**src/rtl/tile_pkg.sv**
```systemverilog
// Shared definitions for the inference tile and its output-side consumers.
//   state_t      : argmax_classify controller states
//   TILE_*       : default output-layer geometry shared with the tile
//   idx_w(n)     : index width for n classes, never narrower than one bit
package tile_pkg;

    typedef enum logic [1:0] {
        S_IDLE,
        S_SCAN,
        S_HOLD
    } state_t;

    localparam int TILE_OUTPUT_SZ = 10;
    localparam int TILE_DATA_W    = 32;

    function automatic int idx_w(input int n);
        return (n > 2) ? $clog2(n) : 1;
    endfunction

endpackage

```
**src/rtl/max_cmp.sv**
```systemverilog
// Signed strict-greater compare-and-select for the running maximum.
//   best_score_i / best_idx_i : current running best
//   candidate_i / cand_idx_i  : activation under test and its index
//   sel_score_o / sel_idx_o   : updated running best
// Strict greater-than keeps the earlier (lower) index on a tie.
module max_cmp #(
    parameter int DATA_W = 32,
    parameter int IDX_W  = 4
) (
    input  logic [DATA_W-1:0] best_score_i,
    input  logic [IDX_W-1:0]  best_idx_i,
    input  logic [DATA_W-1:0] candidate_i,
    input  logic [IDX_W-1:0]  cand_idx_i,
    output logic [DATA_W-1:0] sel_score_o,
    output logic [IDX_W-1:0]  sel_idx_o
);

    logic replace;

    assign replace     = $signed(candidate_i) > $signed(best_score_i);
    assign sel_score_o = replace ? candidate_i : best_score_i;
    assign sel_idx_o   = replace ? cand_idx_i  : best_idx_i;

endmodule

```
**src/rtl/argmax_classify.sv**
```systemverilog
// Captures the tile's output-layer activations on a done pulse, scans them
// one per cycle for the signed maximum and holds the winning index/score
// under a valid/ready handshake.
//   clk, rst     : clock, synchronous active-high reset
//   done, result : capture strobe and activation vector from the tile
//   ready        : downstream accepts the held classification
//   valid        : class_idx/class_score are valid and stable
//   class_idx    : index of the maximum activation (lowest index on a tie)
//   class_score  : value of the maximum activation
//   busy         : scanning or holding a result
//   overrun      : one-cycle pulse, cycle after a dropped done
//
// state  | meaning
// S_IDLE | waiting for done
// S_SCAN | comparing res_q[scan_idx_q] against the running best
// S_HOLD | result presented, waiting for ready
module argmax_classify
    import tile_pkg::*;
#(
    parameter int OUTPUT_SZ = TILE_OUTPUT_SZ,
    parameter int DATA_W    = TILE_DATA_W,
    parameter int IDX_W     = idx_w(OUTPUT_SZ)
) (
    input  logic                               clk,
    input  logic                               rst,
    input  logic                               done,
    input  logic [OUTPUT_SZ-1:0][DATA_W-1:0]   result,
    input  logic                               ready,
    output logic                               valid,
    output logic [IDX_W-1:0]                   class_idx,
    output logic [DATA_W-1:0]                  class_score,
    output logic                               busy,
    output logic                               overrun
);

    localparam logic [IDX_W:0] SCAN_FIRST = (IDX_W+1)'(1);
    localparam logic [IDX_W:0] SCAN_STEP  = (IDX_W+1)'(1);
    localparam logic [IDX_W:0] SCAN_LAST  = (IDX_W+1)'(OUTPUT_SZ-1);

    state_t                           state_q, state_d;
    logic [OUTPUT_SZ-1:0][DATA_W-1:0] res_q, res_d;
    logic [DATA_W-1:0]                best_score_q, best_score_d;
    logic [IDX_W-1:0]                 best_idx_q, best_idx_d;
    logic [IDX_W:0]                   scan_idx_q, scan_idx_d;
    logic                             overrun_q, overrun_d;

    logic                             capture;
    logic [DATA_W-1:0]                cand;
    logic [DATA_W-1:0]                cmp_score;
    logic [IDX_W-1:0]                 cmp_idx;

    // A new vector is only taken when nothing is pending: idle, or the held
    // result is being accepted in the same cycle.
    assign capture = done && ((state_q == S_IDLE) || ((state_q == S_HOLD) && ready));

    // Explicit mux keeps the wider scan counter from ever addressing past
    // the last element.
    always_comb begin
        cand = '0;
        for (int i = 0; i < OUTPUT_SZ; i++) begin
            if (scan_idx_q == (IDX_W+1)'(i)) begin
                cand = res_q[i];
            end
        end
    end

    max_cmp #(
        .DATA_W (DATA_W),
        .IDX_W  (IDX_W)
    ) u_max_cmp (
        .best_score_i (best_score_q),
        .best_idx_i   (best_idx_q),
        .candidate_i  (cand),
        .cand_idx_i   (scan_idx_q[IDX_W-1:0]),
        .sel_score_o  (cmp_score),
        .sel_idx_o    (cmp_idx)
    );

    always_comb begin
        state_d      = state_q;
        res_d        = res_q;
        best_score_d = best_score_q;
        best_idx_d   = best_idx_q;
        scan_idx_d   = scan_idx_q;
        overrun_d    = done && !capture && (state_q != S_IDLE);

        case (state_q)
            S_SCAN: begin
                best_score_d = cmp_score;
                best_idx_d   = cmp_idx;
                scan_idx_d   = scan_idx_q + SCAN_STEP;
                if (scan_idx_q == SCAN_LAST) begin
                    state_d = S_HOLD;
                end
            end
            S_HOLD: begin
                if (ready) begin
                    state_d = S_IDLE;
                end
            end
            default: ;
        endcase

        // Capture overrides the above so a done accepted alongside ready
        // goes straight into the next scan.
        if (capture) begin
            res_d        = result;
            best_score_d = result[0];
            best_idx_d   = '0;
            scan_idx_d   = SCAN_FIRST;
            state_d      = (OUTPUT_SZ == 1) ? S_HOLD : S_SCAN;
        end
    end

    always_ff @(posedge clk) begin
        if (rst) begin
            state_q      <= S_IDLE;
            res_q        <= '0;
            best_score_q <= '0;
            best_idx_q   <= '0;
            scan_idx_q   <= SCAN_FIRST;
            overrun_q    <= 1'b0;
        end else begin
            state_q      <= state_d;
            res_q        <= res_d;
            best_score_q <= best_score_d;
            best_idx_q   <= best_idx_d;
            scan_idx_q   <= scan_idx_d;
            overrun_q    <= overrun_d;
        end
    end

    assign valid       = (state_q == S_HOLD);
    assign busy        = (state_q != S_IDLE);
    assign class_idx   = best_idx_q;
    assign class_score = best_score_q;
    assign overrun     = overrun_q;

endmodule
```
**config.mk**
```make
export PLATFORM = asap7
export DESIGN_NAME = argmax_classify
export DESIGN_NICKNAME = d
export VERILOG_FILES = /design/src/rtl/tile_pkg.sv /design/src/rtl/max_cmp.sv /design/src/rtl/argmax_classify.sv
export SDC_FILE = /design/constraint.sdc
export NUM_CORES = 1
export LEC_CHECK = 0
export BUFFER_PORTS_ARGS = -buffer_cell BUFx2_ASAP7_75t_R
export CAP_MARGIN = 20
export CORE_ASPECT_RATIO = 1.75
export CORE_UTILIZATION = 28
export CORNER = BC
export DETAILED_ROUTE_END_ITERATION = 8
export MAX_ROUTING_LAYER = M5
export SYNTH_ARGS = -nofsm -noshare
export SYNTH_HDL_FRONTEND = slang
export SYNTH_SLANG_ARGS = --single-unit
```
**constraint.sdc**
```tcl
# times in ps, capacitances in fF
create_clock -name clk -period 1225 [get_ports clk]
set_clock_uncertainty 5 [all_clocks]
set_input_delay 183.75 -clock clk [delete_from_list [all_inputs] [get_ports clk]]
set_output_delay 183.75 -clock clk [all_outputs]
set_load 2 [all_outputs]
```
==> summary.md, run 1 <==
| Metric | Value |
|---|---|
| Share of the synthesized area in the top cell type | 39.9% |
| Worst hold-check path type | register to register |
| All-Layer GR Usage | between 10 and 15% |
| Fmax | 1550 MHz |
| Crit. path cell count | 12 |
| Total Wirelength | roughly 8900 µm |
| Pwr Total | roughly 1200 µW |
| Grt total ovfl | 0 |
| Yosys warning count | 1 |
| WS Path Type | register to register |
| Fin crit share | 52.7% |
| Biggest cell delay along the critical path | 97 ps |
| Synth cell types | between 40 and 50 |
| Final instance area | roughly 300 µm² |
| DIE AREA | around 0.0011 mm² |
| Synth-to-Final Area Change | 12.0% |
| Post-synthesis sequential area ratio | around 40% |
| # DRC | 0 |
| Iter 0 DRT Violations | approximately 750 |
| Post_cts resized | 0 |
| # diodes | 0 |
| R2R Path Start | scan_idx_q[4] |
| Mapped cell area | 266 µm² |
| Worst slew pin tran | about 320 ps |
| Htree depth | 1 |
| Max clock buf depth | 3 |
| Cell mode on critical path | OR4x1 |
| Avg Vias per Cell | roughly 8.5 |
| Dpl hpwl | approximately 6600 µm |
| DIE WIDTH | 25.3 µm |
| CTS buffer count | 20 |
| Status | finished, final reports clean |
| Maximum VDD drop | 1.26 mV |
| Critical path startpoint category | register |
| Critical R2R Capture | class_score[19] |
| Nets | 2495 |
| Initial Util | between 20 and 30% |
| Ys flop type | DFFHQNx1 |
| LEAKAGE | between 0.15 and 0.2 µW |
| Reg2reg path depth | 12 |
| CTS Sinks | 364 |
| Synth area leaders | DFFHQNx1, OA211x2, NAND2x1 |
| IO Pins | 363 |
| Final RePlAce weighted congestion | between 0.6 and 0.7 |
| Asr flop ratio synth | 0% |
| Share of cells above drive strength 1 | between 40% and 50% |
| Vias in the first global route | 18200 |
| Mapped Cells | between 1500 and 2000 |
| Worst-path fanout max | 40 |
| RSZ-0062 raised after global routing | false |
| Fill cell count | about 4200 |
| Critical path required time | about 1300 ps |
| CP Cell Sequence | INVx1, OR4x1, OA221x2, AND4x1, OR4x1, OR5x1, OR5x1, OR4x1, AO31x2, AO21x2, AO22x1, AOI21x1 |
| Setup violations, final | 0 |
| Top delay family on crit path | simple AND/OR/NAND/NOR gates |
| # rows | 150 |
| Area after DPL | just under 300 µm² |
| Critical path launch point | scan_idx_q[4] |
| Min Tclk post-route | around 650 ps |
| IO Port Bufs | approximately 360 |
| DRT Pass-1 Iters | 4 |
| Syn_nets | 2287 |
| Max-cap violations | 0 |
| Final TNS setup | 0 ps |
| Root buf cell | BUFx8 |
| Max Slew Vio Count | 0 |
| Power per cell area | around 3900 mW/mm² |
| Worst relative slew slack | between 1 and 1.5% |
| Worst-skew pair later-pin latency | approximately 75 ps |
| Crit end category | register |
| Die Y | 42.8 µm |
| Clk slew on worst S/H paths | 15 ps |
| Count leader, synth | DFFHQNx1 |
| Hold_buf cts | 0 |
| DR vias | 21000 |
| Slowest stage cell on the critical path | OR4x1 |
| DR WL/cell | around 3.6 µm |
| Largest net degree at the start of global routing | ~150 |
| Fin. Hold Viols | 0 |
| Top cells by count, synth | DFFHQNx1, OA211x2, NAND2x1 |
| First-pass GRT wire length | roughly 12000 µm |
| Area leader, netlist | DFFHQNx1 |
| Mean Syn Cell Area | ~0.14 µm² |
| Yosys reg bits | approximately 360 |
| CP arrival | between 600 and 700 ps |
| Post-CTS Setup Repair Bufs | 0 |
| Core box area | ~940 µm² |
| Routed Antenna Nets | 0 |
| Reg2reg setup slack | 579 ps |
| CTS tree | done |
| Crit path to | class_score[19] |
| Worst Path Buf+Inv | 1 |
[flip-flops by register name (all words and copies together) (netlist names)]
register / flops
class_idx: 4
class_score: 32
overrun: 1
res_q: 320
scan_idx_q: 5
state_q: 2
[cells in the final DEF, fill, tap and decap left out, types with 7 or more instances in the layout]
cell / n
AO22x1: 22
AND5x1: 12
BUFx2: 364
OR3x1: 64
OR2x2: 55
OA222x2: 15
AOI21x1: 32
OR5x1: 25
OA221x2: 7
OA211x2: 335
OR4x1: 49
AND2x2: 50
BUFx3: 10
AO221x1: 13
NAND2x1: 322
AND4x1: 43
XNOR2x2: 7
OAI21x1: 17
AO21x1: 50
NAND3x1: 12
MAJx2: 7
DFFHQNx1: 364
AO32x1: 14
AND3x1: 44
INVx1: 70
OA21x2: 44
OA22x2: 52
NOR2x1: 15
BUFx16f: 19
[routing by layer]
| metal | global-route usage, % | wire, µm | vias to the layer above |
|---|---|---|---|
| M7 | - | 0 | - |
| M6 | - | 0 | 0 |
| M5 | 2.81 | 399 | 0 |
| M4 | 2.42 | 869 | 181 |
| M3 | 17.6 | 3970 | 1528 |
| M2 | 23.3 | 3630 | 11700 |
| M1 | - | - | 7656 |
[logic make-up after synthesis]
group / Yosys count / synth area share, %
buffers and inverters: 262 / 6.48
adders and majority gates: 7 / 0.345
xor gates and xnor gates: 7 / 0.422
AOI/OAI and AO/OA: 627 / 28.7
and+or+nand+nor: 696 / 24.2
DFF: 364 / 39.9
[worst min-delay path by stage]
| stage | cells after the start | start | to |
|---|---|---|---|
| global placement | 1 | res_q[9] | res_q[9] |
| detailed placement | 1 | res_q[3] | res_q[3] |
| floorplan | 1 | res_q[3] | res_q[3] |
| CTS | 1 | res_q[3] | res_q[3] |
| finish | 1 | res_q[3] | res_q[3] |
| global route | 1 | res_q[3] | res_q[3] |
[power by group]
group,total [µW],switching (µW),internal [µW]
Sequential,531,30.8,500
Clock,353,169,184
Combinational,290,141,149
Total,1170,341,833
[stage by stage]
| step | util (%) | setup WS [ps] | cells | hold slack (ps) |
|---|---|---|---|---|
| floorplan | - | 819 | 1963 | 29.4 |
| global placement | 30.6 | 602 | 2448 | 30.5 |
| detailed placement | 30.7 | 589 | 2449 | 30.8 |
| CTS | 31.6 | 591 | 2482 | 31.6 |
| global route | 31.6 | 568 | 2482 | 32.2 |
| finish | 31.6 | 579 | 2482 | 31.5 |
[cell type report]
| class | count | area, µm² | share of cell area, % |
|---|---|---|---|
| inverter | 71 | 3.13 | 1.05 |
| tap | 300 | 8.75 | 2.93 |
| clock buffer | 29 | 7.90 | 2.65 |
| sequential | 364 | 106 | 35.6 |
| timing repair buffer | 377 | 28.2 | 9.45 |
| multi-input combinational | 1337 | 143 | 47.9 |
| clock inverter | 4 | 1.12 | 0.377 |
Note: power is estimated with default switching activity, not from simulation.
==> run 2: changes to the inputs <==
ABC_AREA = 1   (was default)
clock period = 615 ps   (was 1225 ps; I/O delays follow)
==> summary.md, run 2 <==
| Metric | Value |
|---|---|
| Power per cell area | 7430 mW/mm² (+89%) |
| Final TNS setup | 0 ps (unchanged) |
| Top cells by count, synth | DFFHQNx1, NAND2x1, INVx1 |
| Fin crit share | 84.8% (+32 points) |
| Worst Path Buf+Inv | 2 (+1) |
| Syn_nets | 2748 (+20%) |
| Mapped Cells | 2424 (+23%) |
| RSZ-0062 raised after global routing | false |
| Grt peak-use layer | M2 |
| Root buf cell | BUFx16f |
| Final Util | 31.7% (+0.095 points) |
| Largest net degree at the start of global routing | 121 (-17%) |
| Yosys warning count | 1 (unchanged) |
| Biggest cell delay along the critical path | 65 ps (-32 ps) |
| Area leader, netlist | DFFHQNx1 |
| Ys flop type | DFFHQNx1 |
| Hold_buf cts | 0 (unchanged) |
| DR WL/cell | 3.38 µm (-5.4%) |
| Synth area leaders | DFFHQNx1, NAND2x1, OA21x2 |
| GR Layer Usage M4 | 2.28% (-0.14 points) |
| Avg Vias per Cell | 7.43 (-12%) |
| Worst relative slew slack | 7.74% (+6.4 points) |
| DIE WIDTH | 26.9 µm (+6.3%) |
| Die Y | 45.6 µm (+6.6%) |
| Fmax | 1920 MHz (+24%) |
| IO Pins | 363 (unchanged) |
| Fill cell count | 5066 (+20%) |
| Min Tclk post-route | 522 ps (-124 ps) |
| Commonest non-fill, non-tap cell in the layout | DFFHQNx1 |
| # rows | 161 (+7.3%) |
| Worst hold-check path type | input port to register |
| Top delay family on crit path | simple AND/OR/NAND/NOR gates |
| IO Port Bufs | 362 (unchanged) |
| Post-synthesis sequential area ratio | 34.9% (-5.0 points) |
| Mean Syn Cell Area | 0.126 µm² (-7.5%) |
| Final setup margin | 93.3 ps (-486 ps) |
| Total Wirelength | 10200 µm (+15%) |
| Iter 0 DRT Violations | 459 (-39%) |
| Grt total ovfl | 0 (unchanged) |
| Reg with most FFs | res_q |
| Yosys reg bits | 364 (unchanged) |
| Synth-to-Final Area Change | 12.6% |
| # diodes | 0 (unchanged) |
| Crit. path cell count | 17 (+5) |
| Post_cts resized | 0 (unchanged) |
| Mapped cell area | 304 µm² (+14%) |
| LEAKAGE | 0.215 µW (+15%) |
| Crit end category | register |
| Core box area | 0.00108 mm² (+15%) |
| CTS buffer count | 20 (unchanged) |
| Share of the synthesized area in the top cell type | 34.9% (-5.0 points) |
| Max clock buf depth | 3 (unchanged) |
| Htree depth | 1 (unchanged) |
| Final RePlAce weighted congestion | 0.714 (+7.8%) |
| Fin. Hold Viols | 0 (unchanged) |
| Clk slew on worst S/H paths | 18 ps (+3 ps) |
| DR vias | 22400 (+6.6%) |
| Max reg flops | 320 (unchanged) |
| CP Cell Sequence | NAND2x2, NOR2x2, NAND2x2, INVx2, AOI22x1, NAND2x1, AOI21x1, XOR2x2, NOR2x2, NAND2x2, NOR3x1, NAND2x1, NOR2x1, OAI21x1, BUFx3, NAND3x1, AOI21x1 |
| DIE AREA | 0.00123 mm² (+13%) |
| First-pass GRT wire length | 13900 µm (+13%) |
| Final instance area | 343 µm² (+15%) |
| Synth cell types | 31 (-24%) |
| Most frequent cells in the layout | DFFHQNx1, BUFx2, NAND2x1 |
| WS Path Type | register to register |
| Critical path launch point | scan_idx_q[4] |
| All-Layer GR Usage | 12.6% (+0.29 points) |
| Reg2reg setup slack | 93 ps (-486 ps) |
| CTS tree | done |
| Share of cells above drive strength 1 | 36.6% (-8.9 points) |
| M2 usage | 21.0% (-2.3 points) |
| Critical path required time | 658 ps (-619 ps) |
| Critical R2R Capture | class_score[13] |
| Reg2reg path depth | 17 (+5) |
| Slowest stage cell on the critical path | DFFHQNx1 |
| R2R Path Start | scan_idx_q[4] |
| GR Layer Usage M3 | 19.6% (+2.0 points) |
| Post-CTS Setup Repair Bufs | 0 (unchanged) |
| Routed Antenna Nets | 0 (unchanged) |
| Status | finished, final reports clean |
| Dpl hpwl | 8180 µm (+24%) |
| Worst slew pin tran | 295 ps (-20.4 ps) |
| Critical path startpoint category | register |
| Cell mode on critical path | NAND2x2 |
| Nets | 3004 (+20%) |
| Asr flop ratio synth | 0% (unchanged) |
| Vias in the first global route | 19700 (+8.7%) |
| Maximum VDD drop | 2.99 mV (+140%) |
| Crit path to | class_score[13] |
| Max-cap violations | 0 (unchanged) |
| CP arrival | 565 ps (-133 ps) |
| Initial Util | 28.2% (-0.075 points) |
| Worst-skew pair later-pin latency | 68 ps (-7 ps) |
| Count leader, synth | DFFHQNx1 |
| DRT Pass-1 Iters | 5 (+1) |
| CTS Sinks | 364 (unchanged) |
| Area after DPL | 330 µm² (+14%) |
| Setup violations, final | 0 (unchanged) |
| Worst slack, placed | 113 ps (-476 ps) |
| Worst-path fanout max | 20 (-50%) |
| Max Slew Vio Count | 0 (unchanged) |
| # DRC | 0 (unchanged) |
[run 2: area by class of cell]
type                       instances  area [µm²]  area share (%)
timing repair buffer             400        30.2            8.83
clock inverter                     8        2.06           0.600
multi-input combinational       1590         171            49.9
inverter                         304        13.6            3.97
tap                              322        9.39            2.74
sequential                       364         106            31.0
clock buffer                      27        10.1            2.95
[run 2: how the worst min path moves through the flow]
stage / cells after the start / end / startpoint / slack (ps)
2_1_floorplan: 2 / class_idx[0] / class_idx[0] / 39
3_3_place_gp: 2 / res_q[6] / res_q[6] / 41
3_5_place_dp: 2 / res_q[6] / res_q[6] / 41
4_1_cts: 3 / overrun / done / 24
5_1_grt: 2 / res_q[173] / result[173] / 29
6_report: 2 / res_q[173] / result[173] / 35
[run 2: metal layers]
metal | vias to the layer above | wire [µm]
M2 | 12500 | 3860
M5 | 0 | 692
M1 | 8461 | -
M4 | 238 | 758
M6 | 0 | 0
M7 | - | 0
M3 | 1220 | 4890
[run 2: power by group]
group	leakage (µW)	total (µW)	internal (µW)	switching, µW
combinational	0.145	633	280	353
clock	0.0114	869	505	364
sequential	0.0587	1040	984	59.5
total	0.215	2550	1770	777
[run 2: cells by family after synthesis]
family | count (synthesis) | synth area share [%]
buffers and inverters | 470 | 8.89
AO/OA/AOI/OAI | 753 | 27.8
XOR/XNOR | 39 | 2.06
flip-flops | 364 | 34.9
AND/OR/NAND/NOR | 798 | 26.4
[run 2: metrics by stage]
step                hold slack [ps]  std cells  total power (µW)
floorplan                      39.1       2424              1570
global placement               40.9       2980              1700
detailed placement             40.6       2980              1700
CTS                            24.5       3015              2550
global route                   28.7       3015              2600
finish                         34.5       3015              2550
==> run 3: changes to the inputs <==
clock period = 455 ps   (was 615 ps; I/O delays follow)
==> summary.md, run 3 (synthesis gave the netlist of run 2 again) <==
| Metric | Value |
|---|---|
| Status | finished, final reports clean |
| Top delay family on crit path | simple AND/OR/NAND/NOR gates |
| Biggest cell delay along the critical path | 61 ps (-4 ps) |
| Synth-to-Final Area Change | 13.5% |
| Root buf cell | BUFx16f |
| Share of cells above drive strength 1 | 37.2% (+0.57 points) |
| Nets | 3026 (+0.73%) |
| Hold_sp | result[319] |
| Max clock buf depth | 3 (unchanged) |
| Worst slew pin tran | 175 ps (-120 ps) |
| Worst Path Buf+Inv | 3 (+1) |
| Worst hold-check path type | input port to register |
| Htree depth | 1 (unchanged) |
| Final RePlAce weighted congestion | 0.691 (-3.2%) |
| Worst-path fanout max | 18 (-10%) |
| # diodes | 0 (unchanged) |
| Worst relative slew slack | 45.2% (+37 points) |
| Fin. Hold Viols | 0 (unchanged) |
| DRT Pass-1 Iters | 4 (-1) |
| Fill cell count | 5022 (-0.87%) |
| Max reg flops | 320 (unchanged) |
| CP arrival | 482 ps (-83 ps) |
| Worst Hold End | res_q[319] |
| WHS Path Cells | 2 (unchanged) |
| Final TNS setup | 0 ps (unchanged) |
| R2R Path Start | scan_idx_q[3] |
| Min Tclk post-route | 438 ps (-83.7 ps) |
| Dpl hpwl | 8080 µm (-1.2%) |
| All-Layer GR Usage | 12.4% (-0.19 points) |
| M4 wire len | 874 µm (+15%) |
| Iter 0 DRT Violations | 421 (-8.3%) |
| Crit end category | register |
| # DRC | 0 (unchanged) |
| Die Y | 45.6 µm (unchanged) |
| Slowest stage cell on the critical path | DFFHQNx2 |
| Core box area | 0.00108 mm² (unchanged) |
| CTS buffer count | 20 (unchanged) |
| Critical path startpoint category | register |
| Most frequent cells in the layout | DFFHQNx1, BUFx2, NAND2x1 |
| Final setup margin | 17.0 ps (-76.3 ps) |
| Worst-skew pair later-pin latency | 69 ps (about the same) |
| Setup violations, final | 0 (unchanged) |
| Max-cap violations | 0 (unchanged) |
| DR vias | 22300 (-0.70%) |
| Vias in the first global route | 19800 (+0.46%) |
| Initial Util | 28.2% (unchanged) |
| Reg2reg path depth | 20 (+3) |
| Max Slew Vio Count | 0 (unchanged) |
| Fmax | 2280 MHz (+19%) |
| IO Pins | 363 (unchanged) |
| DIE AREA | 0.00123 mm² (unchanged) |
| Power per cell area | 10000 mW/mm² (+35%) |
| Fin crit share | 96.3% (+11 points) |
| LEAKAGE | 0.219 µW (+1.9%) |
| Reg with most FFs | res_q |
| Reg2reg setup slack | 17 ps (-76 ps) |
| Avg Vias per Cell | 7.33 (-1.5%) |
| Clk slew on worst S/H paths | 22 ps (+4 ps) |
| # rows | 161 (unchanged) |
| Maximum VDD drop | 5.15 mV (+72%) |
| Critical path launch point | scan_idx_q[3] |
| Critical path required time | 499 ps (-159 ps) |
| M2 WL | 3790 µm (-1.8%) |
| First-pass GRT wire length | 13800 µm (-1.2%) |
| CTS Sinks | 364 (unchanged) |
| CTS tree | done |
| CP Cell Sequence | NAND2x2, NOR2x2, NAND2x2, BUFx3, NOR2x1, NOR2x1, NAND2x1, OAI21x1, NAND2x1, XOR2x2, NAND2x1, NOR2x1, NAND2x1, INVx1, AOI21x1, NOR2x1, OAI21x1, BUFx6f, NAND3x1, AOI21x1 |
| Total Wirelength | 10000 µm (-1.6%) |
| DIE WIDTH | 26.9 µm (unchanged) |
| Reg area | 106 µm² (about the same) |
| RSZ-0062 raised after global routing | false |
| Worst slack, placed | 20.1 ps (-92.9 ps) |
| IO Port Bufs | 362 (unchanged) |
| Routed M3 length | 4630 µm (-5.3%) |
| WS Path Type | register to register |
| Grt total ovfl | 0 (unchanged) |
| Multi-input logic area | 171 µm² (unchanged) |
| Routed Antenna Nets | 0 (unchanged) |
| Largest net degree at the start of global routing | 117 (-3.3%) |
| DR WL/cell | 3.30 µm (-2.3%) |
| Critical R2R Capture | class_score[14] |
run 3: cell type report:
cell class | instances | area share, %
timing repair buffer | 422 | 9.54
multi-input combinational | 1590 | 49.6
clock inverter | 9 | 0.511
clock buffer | 27 | 2.97
tap | 322 | 2.72
inverter | 304 | 3.94
sequential | 364 | 30.8
run 3: where the power goes:
part / total, µW / switching, µW / internal, µW
Sequential: 1410 / 81.6 / 1330
Clock: 1190 / 495 / 695
Combinational: 852 / 473 / 380
Total: 3450 / 1050 / 2400
run 3: worst max-delay path by stage:
stage / end / slack (ps) / depth (start not counted)
3_3_place_gp: class_idx[2] / 22 / 20
2_1_floorplan: class_score[20] / 72 / 21
3_5_place_dp: class_idx[2] / 20 / 20
5_1_grt: class_score[28] / 8 / 20
4_1_cts: class_score[14] / 20 / 20
6_report: class_score[14] / 17 / 20
run 3: worst reg2reg max path: stages, from the launching register on:
cell      delay [ps]
DFFHQNx2          61
NAND2x2           20
NOR2x2            22
NAND2x2           34
BUFx3             36
NOR2x1            24
NOR2x1            11
NAND2x1            8
OAI21x1           15
NAND2x1           12
XOR2x2            21
NAND2x1           11
NOR2x1            18
NAND2x1           18
INVx1             10
AOI21x1           13
NOR2x1            11
OAI21x1           15
BUFx6f            23
NAND3x1           25
AOI21x1           11
run 3: timing repair:
item,4_1_cts,5_1_grt
endpoints found under the setup margin,0,4
setup buffers,0,0
resized for setup,0,1
hold buffers,0,0
run 3: metal layers:
layer / part of all wire (%) / GRT usage, %
M3: 46 / 18.4
M4: 8.7 / 3.18
M6: 0 / -
M2: 38 / 20.5
M7: 0 / -
M5: 7.4 / 4.53
run 3: stage by stage:
step / util, % / instances / hold slack, ps / total power (µW) / instance area [µm²]
floorplan: - / 2424 / 39.1 / 2130 / 304
global placement: 30.9 / 3002 / 40.5 / 2300 / 333
detailed placement: 30.9 / 3002 / 41.0 / 2300 / 333
CTS: 32.0 / 3038 / 2.02 / 3460 / 345
global route: 32.0 / 3038 / 4.91 / 3530 / 345
finish: 32.0 / 3038 / 7.26 / 3450 / 345
